### src/rtl/com_bus_arbiter.sv
// -----------------------------------------------------------------------------
// com_bus_arbiter
//
// Round-robin arbiter for the shared common instruction bus. Up to four cache
// blocks request the bus. The arbiter issues a registered one-hot grant and
// keeps it until the owner drops its request. If MAX_HOLD is non-zero, a
// tenure that reaches MAX_HOLD cycles is revoked by force. Between tenures the
// arbiter always inserts TURN_CYCLES idle cycles, so two caches never drive
// Address_Com / Data_Bus_Com / Data_in_Bus in the same cycle.
//
// Parameters
//   NUM_REQ      number of requesters. Fixed at 4, so pointer and ID are 2 bits.
//   MAX_HOLD     maximum number of consecutive grant cycles. 0 disables timeout.
//   TURN_CYCLES  number of all-zero grant cycles between tenures (1..15).
//
// Ports
//   clk          system clock, rising edge
//   rst_n        asynchronous active-low reset; its release is synchronised
//   Com_Bus_Req  level-sensitive request, bit i belongs to cache i
//   Com_Bus_Gnt  one-hot or zero grant, bit i goes to cache i
//   Gnt_valid    OR of the grant bits
//   Gnt_id       index of the current owner; holds the last owner when idle
//   Bus_busy     high while a tenure or a turnaround is in progress
//   Timeout      one-cycle pulse in the first turnaround cycle after a forced
//                revocation
// -----------------------------------------------------------------------------
module com_bus_arbiter #(
  parameter int NUM_REQ     = 4,
  parameter int MAX_HOLD    = 64,
  parameter int TURN_CYCLES = 1
) (
  input  logic               clk,
  input  logic               rst_n,
  input  logic [NUM_REQ-1:0] Com_Bus_Req,
  output logic [NUM_REQ-1:0] Com_Bus_Gnt,
  output logic               Gnt_valid,
  output logic [1:0]         Gnt_id,
  output logic               Bus_busy,
  output logic               Timeout
);

  typedef enum logic [1:0] {
    ST_IDLE  = 2'd0,
    ST_GRANT = 2'd1,
    ST_TURN  = 2'd2
  } state_t;

  localparam logic        TIMEOUT_EN = (MAX_HOLD != 0);
  localparam logic [15:0] HOLD_LIMIT = 16'(MAX_HOLD);
  localparam logic [3:0]  TURN_LOAD  = 4'(TURN_CYCLES - 1);
  localparam logic [15:0] HOLD_SAT   = 16'hFFFF;

  state_t               state_q;
  logic [1:0]           rr_ptr_q;
  logic [15:0]          hold_cnt_q;
  logic [3:0]           turn_cnt_q;
  logic [NUM_REQ-1:0]   gnt_q;
  logic [1:0]           gnt_id_q;
  logic                 timeout_q;
  logic                 run_q;

  logic                 arb_found;
  logic [1:0]           arb_id;
  logic [NUM_REQ-1:0]   arb_onehot;
  logic                 owner_req;
  logic                 release_now;
  logic                 force_now;

  // ---------------------------------------------------------------------------
  // Reset release synchroniser. The flop is cleared asynchronously together
  // with the rest of the state. It then goes high on the first edge after
  // rst_n rises. The FSM only moves while run_q is high, so the first
  // arbitration falls on the second edge after release. That keeps the
  // reset-release edge away from any grant decision.
  // ---------------------------------------------------------------------------
  always_ff @(posedge clk or negedge rst_n) begin
    if (!rst_n) begin
      run_q <= 1'b0;
    end else begin
      run_q <= 1'b1;
    end
  end

  // ---------------------------------------------------------------------------
  // Arbitration: scan from rr_ptr upward, modulo 4. The first set request
  // wins. The 2-bit index wraps by itself.
  // ---------------------------------------------------------------------------
  always_comb begin
    // NOTE: every output of a combinational block gets a default before any
    // conditional assignment; otherwise synthesis infers a latch.
    arb_found = 1'b0;
    arb_id    = rr_ptr_q;
    for (int i = 0; i < NUM_REQ; i++) begin
      if (!arb_found && Com_Bus_Req[rr_ptr_q + 2'(i)]) begin
        arb_found = 1'b1;
        arb_id    = rr_ptr_q + 2'(i);
      end
    end
  end

  assign arb_onehot = {{(NUM_REQ-1){1'b0}}, 1'b1} << arb_id;

  // Release wins over timeout at the same edge: force_now is only true while
  // the owner is still requesting.
  assign owner_req   = Com_Bus_Req[gnt_id_q];
  assign release_now = !owner_req;
  assign force_now   = TIMEOUT_EN && owner_req && (hold_cnt_q == HOLD_LIMIT);

  // ---------------------------------------------------------------------------
  // Main FSM. All outputs come from registers.
  // ---------------------------------------------------------------------------
  // NOTE: sequential state is updated with non-blocking assignments only, so
  // every register samples values from before the edge.
  // NOTE: this FSM has no memory array. Every register is cleared by the
  // asynchronous reset, so the grant drops as soon as rst_n falls, without a
  // clock edge.
  always_ff @(posedge clk or negedge rst_n) begin
    if (!rst_n) begin
      state_q    <= ST_IDLE;
      rr_ptr_q   <= 2'd0;
      hold_cnt_q <= 16'd0;
      turn_cnt_q <= 4'd0;
      gnt_q      <= '0;
      gnt_id_q   <= 2'd0;
      timeout_q  <= 1'b0;
    end else if (run_q) begin
      // Timeout is a single-cycle pulse. It is cleared on every edge unless a
      // forced revocation sets it again below.
      timeout_q <= 1'b0;

      case (state_q)
        ST_IDLE: begin
          if (arb_found) begin
            gnt_q      <= arb_onehot;
            gnt_id_q   <= arb_id;
            hold_cnt_q <= 16'd1;
            state_q    <= ST_GRANT;
          end
        end

        ST_GRANT: begin
          if (release_now || force_now) begin
            // The pointer moves past the owner on either kind of release, so
            // a timed-out requester that keeps requesting comes back last.
            gnt_q      <= '0;
            rr_ptr_q   <= gnt_id_q + 2'd1;
            turn_cnt_q <= TURN_LOAD;
            timeout_q  <= force_now;
            state_q    <= ST_TURN;
          end else if (hold_cnt_q != HOLD_SAT) begin
            hold_cnt_q <= hold_cnt_q + 16'd1;
          end
        end

        ST_TURN: begin
          if (turn_cnt_q != 4'd0) begin
            turn_cnt_q <= turn_cnt_q - 4'd1;
          end else if (arb_found) begin
            // The last turnaround cycle grants directly, without passing
            // through IDLE, so the gap is exactly TURN_CYCLES cycles.
            gnt_q      <= arb_onehot;
            gnt_id_q   <= arb_id;
            hold_cnt_q <= 16'd1;
            state_q    <= ST_GRANT;
          end else begin
            state_q <= ST_IDLE;
          end
        end

        default: begin
          gnt_q   <= '0;
          state_q <= ST_IDLE;
        end
      endcase
    end
  end

  assign Com_Bus_Gnt = gnt_q;
  assign Gnt_valid   = |gnt_q;
  assign Gnt_id      = gnt_id_q;
  assign Bus_busy    = (state_q != ST_IDLE);
  assign Timeout     = timeout_q;

endmodule

### config.mk
export PLATFORM = ihp-sg13g2
export DESIGN_NAME = com_bus_arbiter
export DESIGN_NICKNAME = d
export VERILOG_FILES = /design/src/rtl/com_bus_arbiter.sv
export SDC_FILE = /design/constraint.sdc
export NUM_CORES = 1
export LEC_CHECK = 0
export BUFFER_PORTS_ARGS = -buffer_cell sg13g2_buf_2
export CORE_MARGIN = 20
export CORE_UTILIZATION = 49
export DETAILED_ROUTE_END_ITERATION = 12
export PLACE_DENSITY = 0.76
export SYNTH_ARGS = -nofsm -noshare
export SYNTH_HDL_FRONTEND = slang
export SYNTH_SLANG_ARGS = --single-unit
export TNS_END_PERCENT = 5
### constraint.sdc
create_clock -name clk -period 1.94 [get_ports clk]
set_input_delay 0.194 -clock clk [delete_from_list [all_inputs] [get_ports clk]]
set_output_delay 0.194 -clock clk [all_outputs]
set_load 0.005 [all_outputs]
# Yosys cells after proc, flatten, opt, wreduce, memory -nomap -nowiden
# Index checks and enable logic that the tools add are counted.
totals:
  register_bits: 32
  input_bits: 6
  output_inout_bits: 9
  word_cells: 90
classes:
  n_addsub: 6
  magnitude_cmp: 5
  n_eq_ne: 10
  shifts: 1
  muxes: 38
  reduce_logical: 22
op_table:
  columns: ["op", "count"]
  rows:
  - ["$mux W16", 4]
  - ["$pmux W16 S3", 1]
  - ["$add A16 B1 Y16 const B", 1]
  - ["$eq A16 B7 Y1 const B", 1]
  - ["$mux W2", 8]
  - ["$mux W4", 4]
  - ["$ne A16 B16 Y1 const B", 1]
  - ["$lt A2 B3 Y1 const B", 5]
  - ["$mux W1", 12]
  - ["$ne A2 B2 Y1 const B", 6]
  - ["$pmux W4 S3", 1]
  - ["$bmux W1 S2", 5]
  - ["$reduce_and A3 Y1", 3]
  - ["$pmux W4 S2", 1]
  - ["$reduce_and A4 Y1", 2]
  - ["$pmux W2 S3", 1]
  - ["$reduce_bool A2 Y1", 3]
  - ["$reduce_and A5 Y1", 1]
  - ["$add A2 B1 Y2 const B", 2]
  - ["$add A2 B2 Y2 const B", 2]
  - ["$logic_and A1 B1 Y1", 4]
  - ["$logic_not A1 Y1", 4]
  - ["$pmux W2 S2", 1]
  - ["$reduce_bool A4 Y1", 1]
  - ["other kinds (8)", 8]

# Logic depth before layout (Yosys ltp)
# Gate-level depths: netlist of run 1.
depth:
  word_depth: 16
  ltp_mapped: 9
  mapped_depth_nobuf: 5

# Worst setup path before layout of run 1
# No wires, ideal clock.
synth_timing:
  kind: "reg2reg"
  from: "reg state_q[0]"
  to: "reg hold_cnt_q[0]"
  setup_ns: 0.118
  arrival_time_ns: 1.122
  required_ns: 1.822
  setup_slack_ns: 0.700
  path_stages_with_launch: 10
  path_buffers: 4
  period_less_slack_ns: 1.240
  path_cell_list: "dfrbpq_1 -> buf_8 -> nor2b_2 -> buf_8 -> nand3_1 -> a221oi_1 -> buf_2 -> a21o_2 -> buf_8 -> mux2_1"
synth_via:
  elab_chain_cells: 3
  word_cells_on_any_way: 9
  cone_classes: "eq/ne: 5; mux: 1; reduce/logical: 3"
synth_rtl:
  columns: ["item", "line_no", "rtl"]
  rows:
  - ["start: declaration", "53", "state_t state_q;"]
  - ["start signal: assignment", "119", "state_q <= ST_IDLE;"]
  - ["start signal: assignment", "137", "state_q <= ST_GRANT;"]
  - ["start signal: assignment", "149", "state_q <= ST_TURN;"]
  - ["$eq A2 B1 Y1, or another cell as far along", "131", "case (state_q)"]
  - ["$ne A2 B2 Y1 (no source line) or $reduce_bool A3 Y1 (tied branches)", null, null]
  - ["$reduce_and A5 Y1 (no source line)", null, null]
  - ["end signal: assignment", "151", "hold_cnt_q <= hold_cnt_q + 16'd1;"]
  - ["end: declaration", "55", "logic [15:0] hold_cnt_q;"]
# Several ways; a longest one is shown, not always the timed one.
# A chain may end at the register's enable or synchronous reset.

# Final worst setup path of run 1
layout_timing:
  from: "reg hold_cnt_q[8]"
  to: "reg hold_cnt_q[2]"
layout_via:
  elab_chain_cells: 5
  word_cells_on_any_way: 7
  cone_classes: "eq/ne: 4; reduce/logical: 3"
layout_rtl:
  columns: ["item", "line_no", "rtl"]
  rows:
  - ["$eq A16 B7 Y1", "107", "assign force_now = TIMEOUT_EN && owner_req && (hold_cnt_q == HOLD_LIMIT);"]
  - ["$logic_and A1 B1 Y1", "107", null]
  - ["$logic_or A1 B1 Y1", "142", "if (release_now || force_now) begin"]
  - ["$ne A2 B2 Y1 (no source line)", null, null]
  - ["$reduce_and A5 Y1 (no source line) (*)", null, null]
# Mark *: on every way between the ends. The rest lies on a longest branch, timed or not.

==> results of run 1 <==
[state kept, by name, summed over array words and instances (netlist names)]
| name | cells |
|---|---|
| run_q | 1 |
| Timeout | 1 |
| Com_Bus_Gnt | 4 |
| state_q | 2 |
| hold_cnt_q | 16 |
| Gnt_id | 2 |
| turn_cnt_q | 4 |
| rr_ptr_q | 2 |
[layout make-up]
class	count	area, µm²
clock buffers	9	130.6
repair buffers	31	252.2
multi-input cells	171	1782
tie cells	1	7.258
flip-flops and latches	32	1568
fillers	421	3293
inverters	28	152.4
[critical path, stage by stage (launching register included)]
cell and delay [ps]:
dfrbpq_1 230, nand4_1 260, nor3_2 210, nand4_1 170, buf_1 160, buf_2 140, a221oi_1 160, nand3b_1 110
[routing by layer]
| layer | part of all wire, % | track usage [%] |
|---|---|---|
| Metal5 | 0 | 0 |
| Metal3 | 46 | 9.575 |
| Metal4 | 3.8 | 0 |
| Metal2 | 50 | 15.14 |
[power by group through the flow]
stage | clock, W | combinational, W | sequential, W
after floorplan | 0 | 0.000648 | 0.00133
after global placement | 0 | 0.000768 | 0.00136
after detailed placement | 0 | 0.000784 | 0.00137
after CTS | 0.000327 | 0.000794 | 0.00136
after global routing | 0.000360 | 0.000885 | 0.00139
final | 0.000320 | 0.000790 | 0.00136
[placed cells by master (no fill, tap or decap), drive strengths merged, types with 2 or more instances in the layout]
cell / count
o21ai: 11
nand2: 15
nand3b: 8
nor4: 6
mux2: 9
nor2b: 6
and2: 6
a221oi: 10
a22oi: 10
or4: 3
or2: 4
nand2b: 2
a21oi: 10
nand3: 19
inv: 28
nor2: 22
nor3: 7
and4: 3
a21o: 5
dfrbpq: 32
buf: 40
and3: 3
nand4: 10
[worst max path at each step]
stage,start,endpoint,slack [ps],depth (start not counted)
after floorplan,state_q[0],hold_cnt_q[0],700,9
after global placement,Com_Bus_Req[0],hold_cnt_q[9],470,7
after detailed placement,hold_cnt_q[8],hold_cnt_q[2],410,7
after CTS,hold_cnt_q[8],hold_cnt_q[2],400,7
after global routing,hold_cnt_q[8],hold_cnt_q[2],220,7
final,hold_cnt_q[8],hold_cnt_q[2],370,7
[metrics by stage]
| stage | util (%) | std cells | instance area (µm²) | hold WS (ps) | power [W] |
|---|---|---|---|---|---|
| final | 54.17 | 272 | 3892 | 174.2 | 0.002472 |
| after global routing | 54.17 | 272 | 3892 | 155.7 | 0.002633 |
| after CTS | 54.17 | 272 | 3892 | 167.7 | 0.002483 |
| after detailed placement | 52.35 | 263 | 3761 | 293.2 | 0.002155 |
| after global placement | 52.35 | 263 | 3761 | 283.8 | 0.002133 |
| after floorplan | - | 241 | 3674 | 276.6 | 0.001980 |
[cells by family after synthesis]
family                 after synthesis  synth area share, %
flip-flops                          32                42.67
AO/OA/AOI/OAI                       46                13.87
other                                1               0.1976
multiplexers                         9                4.445
buffers and inverters               37                8.643
XOR/XNOR                             2               0.7902
AND/OR/NAND/NOR                    114                29.39
==> out/metrics.sh, run 1 <==
GP_CONGESTION=0.4837
FINAL_MAX_SLEW_VIOL_COUNT=0
POST_ROUTE_CELLS_DRIVE_ABOVE_1_SHARE_PCT=9.926
CORE_AREA_UM2=7185
PLACE.DETAILED.HPWL_UM=4813
MAX-CAP-VIOLATIONS=0
CLOCK_POWER_SHARE_PCT=13.0
METAL3ROUTEDLENGTH_UM=2936
POST_CTS_RESIZED=0
ANTENNA_FOUND_INITIAL=0
GRT_PASS1_WL_UM=10850
IO_BUFFERS=14
FIRST_GLOBAL_VIAS=1848
CTS_BUFFERS=9
CTS.SINKS=32
POSTSYNTHCELLCOUNT=241
CTS_ROOT_BUFFER='buf_4'
WORST_SETUP_PATH_START_KIND='flop'
DIE-WIDTH_UM=126.6
POWER_FRAC_COMB_PCT=31.9
POST_CTS_HOLD_FIX_BUFS=0
POST-SYNTH-TOP-COUNT-CELL='dfrbpq_1'
POST_SYNTH.CELL_AREA_AVG_UM2=15.25
SEQUENTIALPOWERSHARE_PCT=55.1
SYNTH.TOP_CELLS.BY_COUNT='dfrbpq_1, inv_1, nor2_1'
ROUTED_VIA_DENSITY=6.890
SYNTHFLOPTYPE='dfrbpq_1'
CELLINTERNALPOWER_W=0.001738
POST-CTS-SETUP-BUFFER-COUNT=0
FIN_SKEW_PS=6.919
CLOCK_TREE_FROM_TRITONCTS='built'
REPORTED_LEAKAGE_POWER_nW=219.0
WORSTREG2REGEND='hold_cnt_q[2]'
CRITPATHKIND='flop to flop'
POWER_DENSITY_nW_PER_UM2=635.2
DRT-METAL2-WL_UM=3218
REMAINING_DRC_ERRORS=0
ROUTED-WL-METAL4_UM=243
DIE_H_UM=126.6
DRT-WIRELENGTH-PER-CELL_UM=23.52
FIN_WS_PS=373.4
TIMING.RR.START='hold_cnt_q[8]'
POST-SYNTH-TOP-AREA-CELL='dfrbpq_1'
NUMBER_OF_PLACED_I_O_PINS=15
DESIGN.DIE.AREA_UM2=16030
GRT_MAX_DEGREE=9
SWITCHING_SHARE_PCT=29.70
DETAILEDPLACE.WORSTSLACK_PS=411.5
MIN_PERIOD_PS=1567
IRDROPWORSTVDD_mV=3.629
START_UTIL_PCT=51.14
TIMING.CRITICAL_PATH.TO_TYPE='flop'
SYNTH-SEQ-AREA-SHARE_PCT=42.67
SYNTHTOLAYOUTAREAGROWTH_PCT=5.926
SETUP_VIOL=0
YS_TOP_CELLS_BY_AREA='dfrbpq_1, nand3_1, mux2_1'
FINAL-HOLD-VIOLATION-COUNT=0
CTS.REPORTEDPATHS.CLKPINSLEW_PS=40
TIMING.SLEW.HEADROOM_PCT=79.72
HOLD_CLASS='primary input to asynchronous set/reset pin'
RSZ0062_AT_GRT='false'
WORSTSKEWPAIRLATENCY_PS=220
DRT_PASS1_ITERATIONS=4
SETUP-TNS-FINAL_PS=0
NETLIST_AREA_UM2=3674
DRT-INITIAL-DRC-COUNT=91
YS_TYPES=31
DETAIL_ROUTE.WIRELENGTH_UM=6398
GRT.OVERFLOW.TOTAL=0
CRITPATHREQUIREDTIME_PS=2040
TIGHTEST_SLEW_PS=508.5
CLOCK_TREE.HTREE_LEVEL_COUNT=3
GRT_USE_TOTAL_PCT=6.004
SYN-NUM-NETS=247
OUTCOME='complete, no violations'
TAP_CELLS=0
FP-ROW-COUNT=22
ROUTE.VIAS.TOTAL=1874
INSERTEDDIODECOUNT=0
TIMING.FMAX_MHz=638.3
SYNTH_SEQ_CELLS=32
RRSETUPSLACK_PS=370
CRIT_PATH_MAX_FANOUT=8
YOSYSWARNINGS=1
ROUTE.ANTENNA.REMAINING_NETS=0
POST_LAYOUT_NETS=280
MAX-CLOCK-PATH-BUFFERS=2
P_SW_W=0.0007340
SYNTH_TOP_AREA_SHARE_PCT=42.67
DRV_FANOUT=0
FF2FF_PATH_DEPTH=7
LAYOUT_WORST_PATH_CYCLE_SHARE_PCT=80.75
CRIT_ARRIVAL_PS=1670
No activity file was read; power rests on OpenSTA's default activity.
==> run 2, diff against run 1 <==
==> constraint.sdc (replaced) <==
create_clock -name clk -period 1.46 [get_ports clk]
set_input_delay 0.146 -clock clk [delete_from_list [all_inputs] [get_ports clk]]
set_output_delay 0.146 -clock clk [all_outputs]
set_load 0.005 [all_outputs]
==> run 2 against run 1 <==
Net effect:
- global-route usage is 0.17 points lower
- via count is 3.1% lower
- cell count is 1.8% higher
- sequential power is 33% higher
- clock-buffer cell count stayed put
- utilization is 0.58 points higher
- total power is 33% higher
- highest routed layer unchanged
==> out/metrics.sh, run 2 (synthesis gave the netlist of run 1 again) <==
CRITPATHREQUIREDTIME_PS=1550
LAYOUT.CORE_UTILIZATION_PCT=54.75
FINAL-HOLD-VIOLATION-COUNT=0
REPORTED_LEAKAGE_POWER_nW=214.3
ROUTE.VIAS.TOTAL=1816
POST_LAYOUT_NETS=285
FINAL_CELL_MIX='dfrbpq_1, inv_1, nor2_1'
ROUTED_VIA_DENSITY=6.556
FP-ROW-COUNT=22
SETUP-TNS-FINAL_PS=0
DETAIL_ROUTE.WIRELENGTH_UM=6287
CELL_MODE_ON_CRITICAL_PATH='buf_2'
MAX_FLOP_REGISTER='hold_cnt_q'
POWER_DENSITY_nW_PER_UM2=837.3
GRT.OVERFLOW.TOTAL=0
MIN_PERIOD_PS=1374
GRT_MAX_DEGREE=9
P_SW_W=0.0009727
TIMING.FMAX_MHz=727.8
GRT_USE_TOTAL_PCT=5.831
CRITPATHMAXSTAGEDELAY_PS=260
NUMBER_OF_PLACED_I_O_PINS=15
WORST_SETUP_PATH_START_KIND='flop'
RSZ0062_AT_GRT='false'
DRT-INITIAL-DRC-COUNT=96
ANTENNA_FOUND_INITIAL=0
MAX-CLOCK-PATH-BUFFERS=2
MOST_COMMON_LIBRARY_CELL_IN_THE_LAYOUT_IGNORING_FILL_AND_TAPS='dfrbpq_1'
CLOCK_TREE.HTREE_LEVEL_COUNT=3
POST_CTS_HOLD_FIX_BUFS=0
DETAILEDPLACE.WORSTSLACK_PS=22.58
TIMING.CRITICAL_PATH.CELLS='or4_1, a21o_1, a221oi_1, buf_2, buf_2, nand4_1, a22oi_1'
FIRST_GLOBAL_VIAS=1737
CTS_BUFFERS=9
SEQUENTIALPOWERSHARE_PCT=55.0
POWER_FRAC_COMB_PCT=32.0
POST_ROUTE_CELLS_DRIVE_ABOVE_1_SHARE_PCT=10.83
ROUTE.ANTENNA.REMAINING_NETS=0
SEQCELLAREA_UM2=1568
DIE_H_UM=126.6
DRT-WIRELENGTH-PER-CELL_UM=22.70
IRDROPWORSTVDD_mV=6.102
MAX-CAP-VIOLATIONS=0
CLOCK_POWER_SHARE_PCT=13.0
IO_BUFFERS=14
POWER_W=0.003294
MULTIINPUTGATEAREA_UM2=1782
START_UTIL_PCT=51.14
FINAL_MAX_SLEW_VIOL_COUNT=0
FIN_WS_PS=85.95
LARGEST_REGISTER_FF_COUNT=16
CORE_AREA_UM2=7185
CLOCK_TREE_FROM_TRITONCTS='built'
N_FILL_CELL=433
HOLD_CLASS='primary input to asynchronous set/reset pin'
CRITPATHKIND='flop to flop'
SYNTHTOLAYOUTAREAGROWTH_PCT=7.062
REMAINING_DRC_ERRORS=0
WORSTSKEWPAIRLATENCY_PS=220
CTS.REPORTEDPATHS.CLKPINSLEW_PS=40
LAYOUT_WORST_PATH_CYCLE_SHARE_PCT=94.11
GRT_PASS1_WL_UM=10370
SLOWEST_STAGE_CELL_CP='or4_1'
DRV_FANOUT=0
FINISH.INSTANCE_AREA_UM2=3934
CTS.SINKS=32
DIE-WIDTH_UM=126.6
CRIT_ARRIVAL_PS=1470
TIMING.CRITICAL_PATH.TO_TYPE='flop'
DESIGN.DIE.AREA_UM2=16030
FIN_SKEW_PS=5.425
CTS_ROOT_BUFFER='buf_4'
INSERTEDDIODECOUNT=0
CELLINTERNALPOWER_W=0.002321
DRT_PASS1_ITERATIONS=4
TIGHTEST_SLEW_PS=305.8
PLACE.DETAILED.HPWL_UM=4828
POST_DP_CELL_AREA_UM2=3792
CRIT_PATH_MAX_FANOUT=8
GP_CONGESTION=0.4740
TAP_CELLS=0
SWITCHING_SHARE_PCT=29.53
OUTCOME='complete, no violations'
TIMING.SLEW.HEADROOM_PCT=87.81
SETUP_VIOL=0
[run 2: cell types whose count changed in the layout (fill, tap and decap cells not counted)]
cell   delta
buf_2     +3
buf_1     +2
[run 2: area by class of cell]
cell class | count | share of cell area (%)
multi-input combinational | 171 | 45.30
tie | 1 | 0.1845
clock buffer | 9 | 3.321
sequential | 32 | 39.85
inverter | 28 | 3.875
timing repair buffer | 36 | 7.472
[run 2: timing repair]
item | 4_1_cts | 5_1_grt
setup buffers | 0 | 1
gates resized for setup | 0 | 1
endpoints found under the setup margin | 0 | 14
[run 2: metrics by stage]
step	std cells	hold WS, ps
final	277	151.5
after global routing	277	138.3
after CTS	276	150.5
after detailed placement	267	284.3
after global placement	267	281.2
after floorplan	241	243.0
[run 2: path summary, 6_finish.rpt]
path / slack [ps] / depth (start not counted) / to / startpoint
worst max-delay path: 90 / 7 / hold_cnt_q[9] / turn_cnt_q[0]
worst min-delay path: 150 / 1 / hold_cnt_q[12] / rst_n
worst max register to register: 90 / 7 / hold_cnt_q[9] / turn_cnt_q[0]
worst min register to register: 290 / 2 / Timeout / Timeout
max in group asynchronous: 920 / 3 / rr_ptr_q[1] / rst_n
min in group clk: 290 / 2 / Timeout / Timeout
[run 2: critical path: cells and delay by family (launching register included)]
family,cells,cell delay (ps)
simple gates,2,400
compound gates,3,370
buf+inv,2,260
flops,1,220
[run 2: layer usage]
| layer | vias to the layer above | share of wire, % | global-route usage (%) | routed length (µm) |
|---|---|---|---|---|
| Metal4 | 0 | 3.5 | 0 | 220 |
| Metal5 | - | 0 | 0 | 0 |
| Metal3 | 46 | 46 | 9.351 | 2888 |
| Metal2 | 804 | 51 | 14.63 | 3179 |
| Metal1 | 966 | - | - | - |
[run 2: power by group through the flow]
stage               Combinational (W)  Clock (W)  Sequential (W)
floorplan                    0.000861          0         0.00177
global placement              0.00102          0         0.00182
detailed placement            0.00105          0         0.00182
CTS                           0.00105   0.000437         0.00181
global route                  0.00117   0.000478         0.00184
finish                        0.00106   0.000428         0.00181
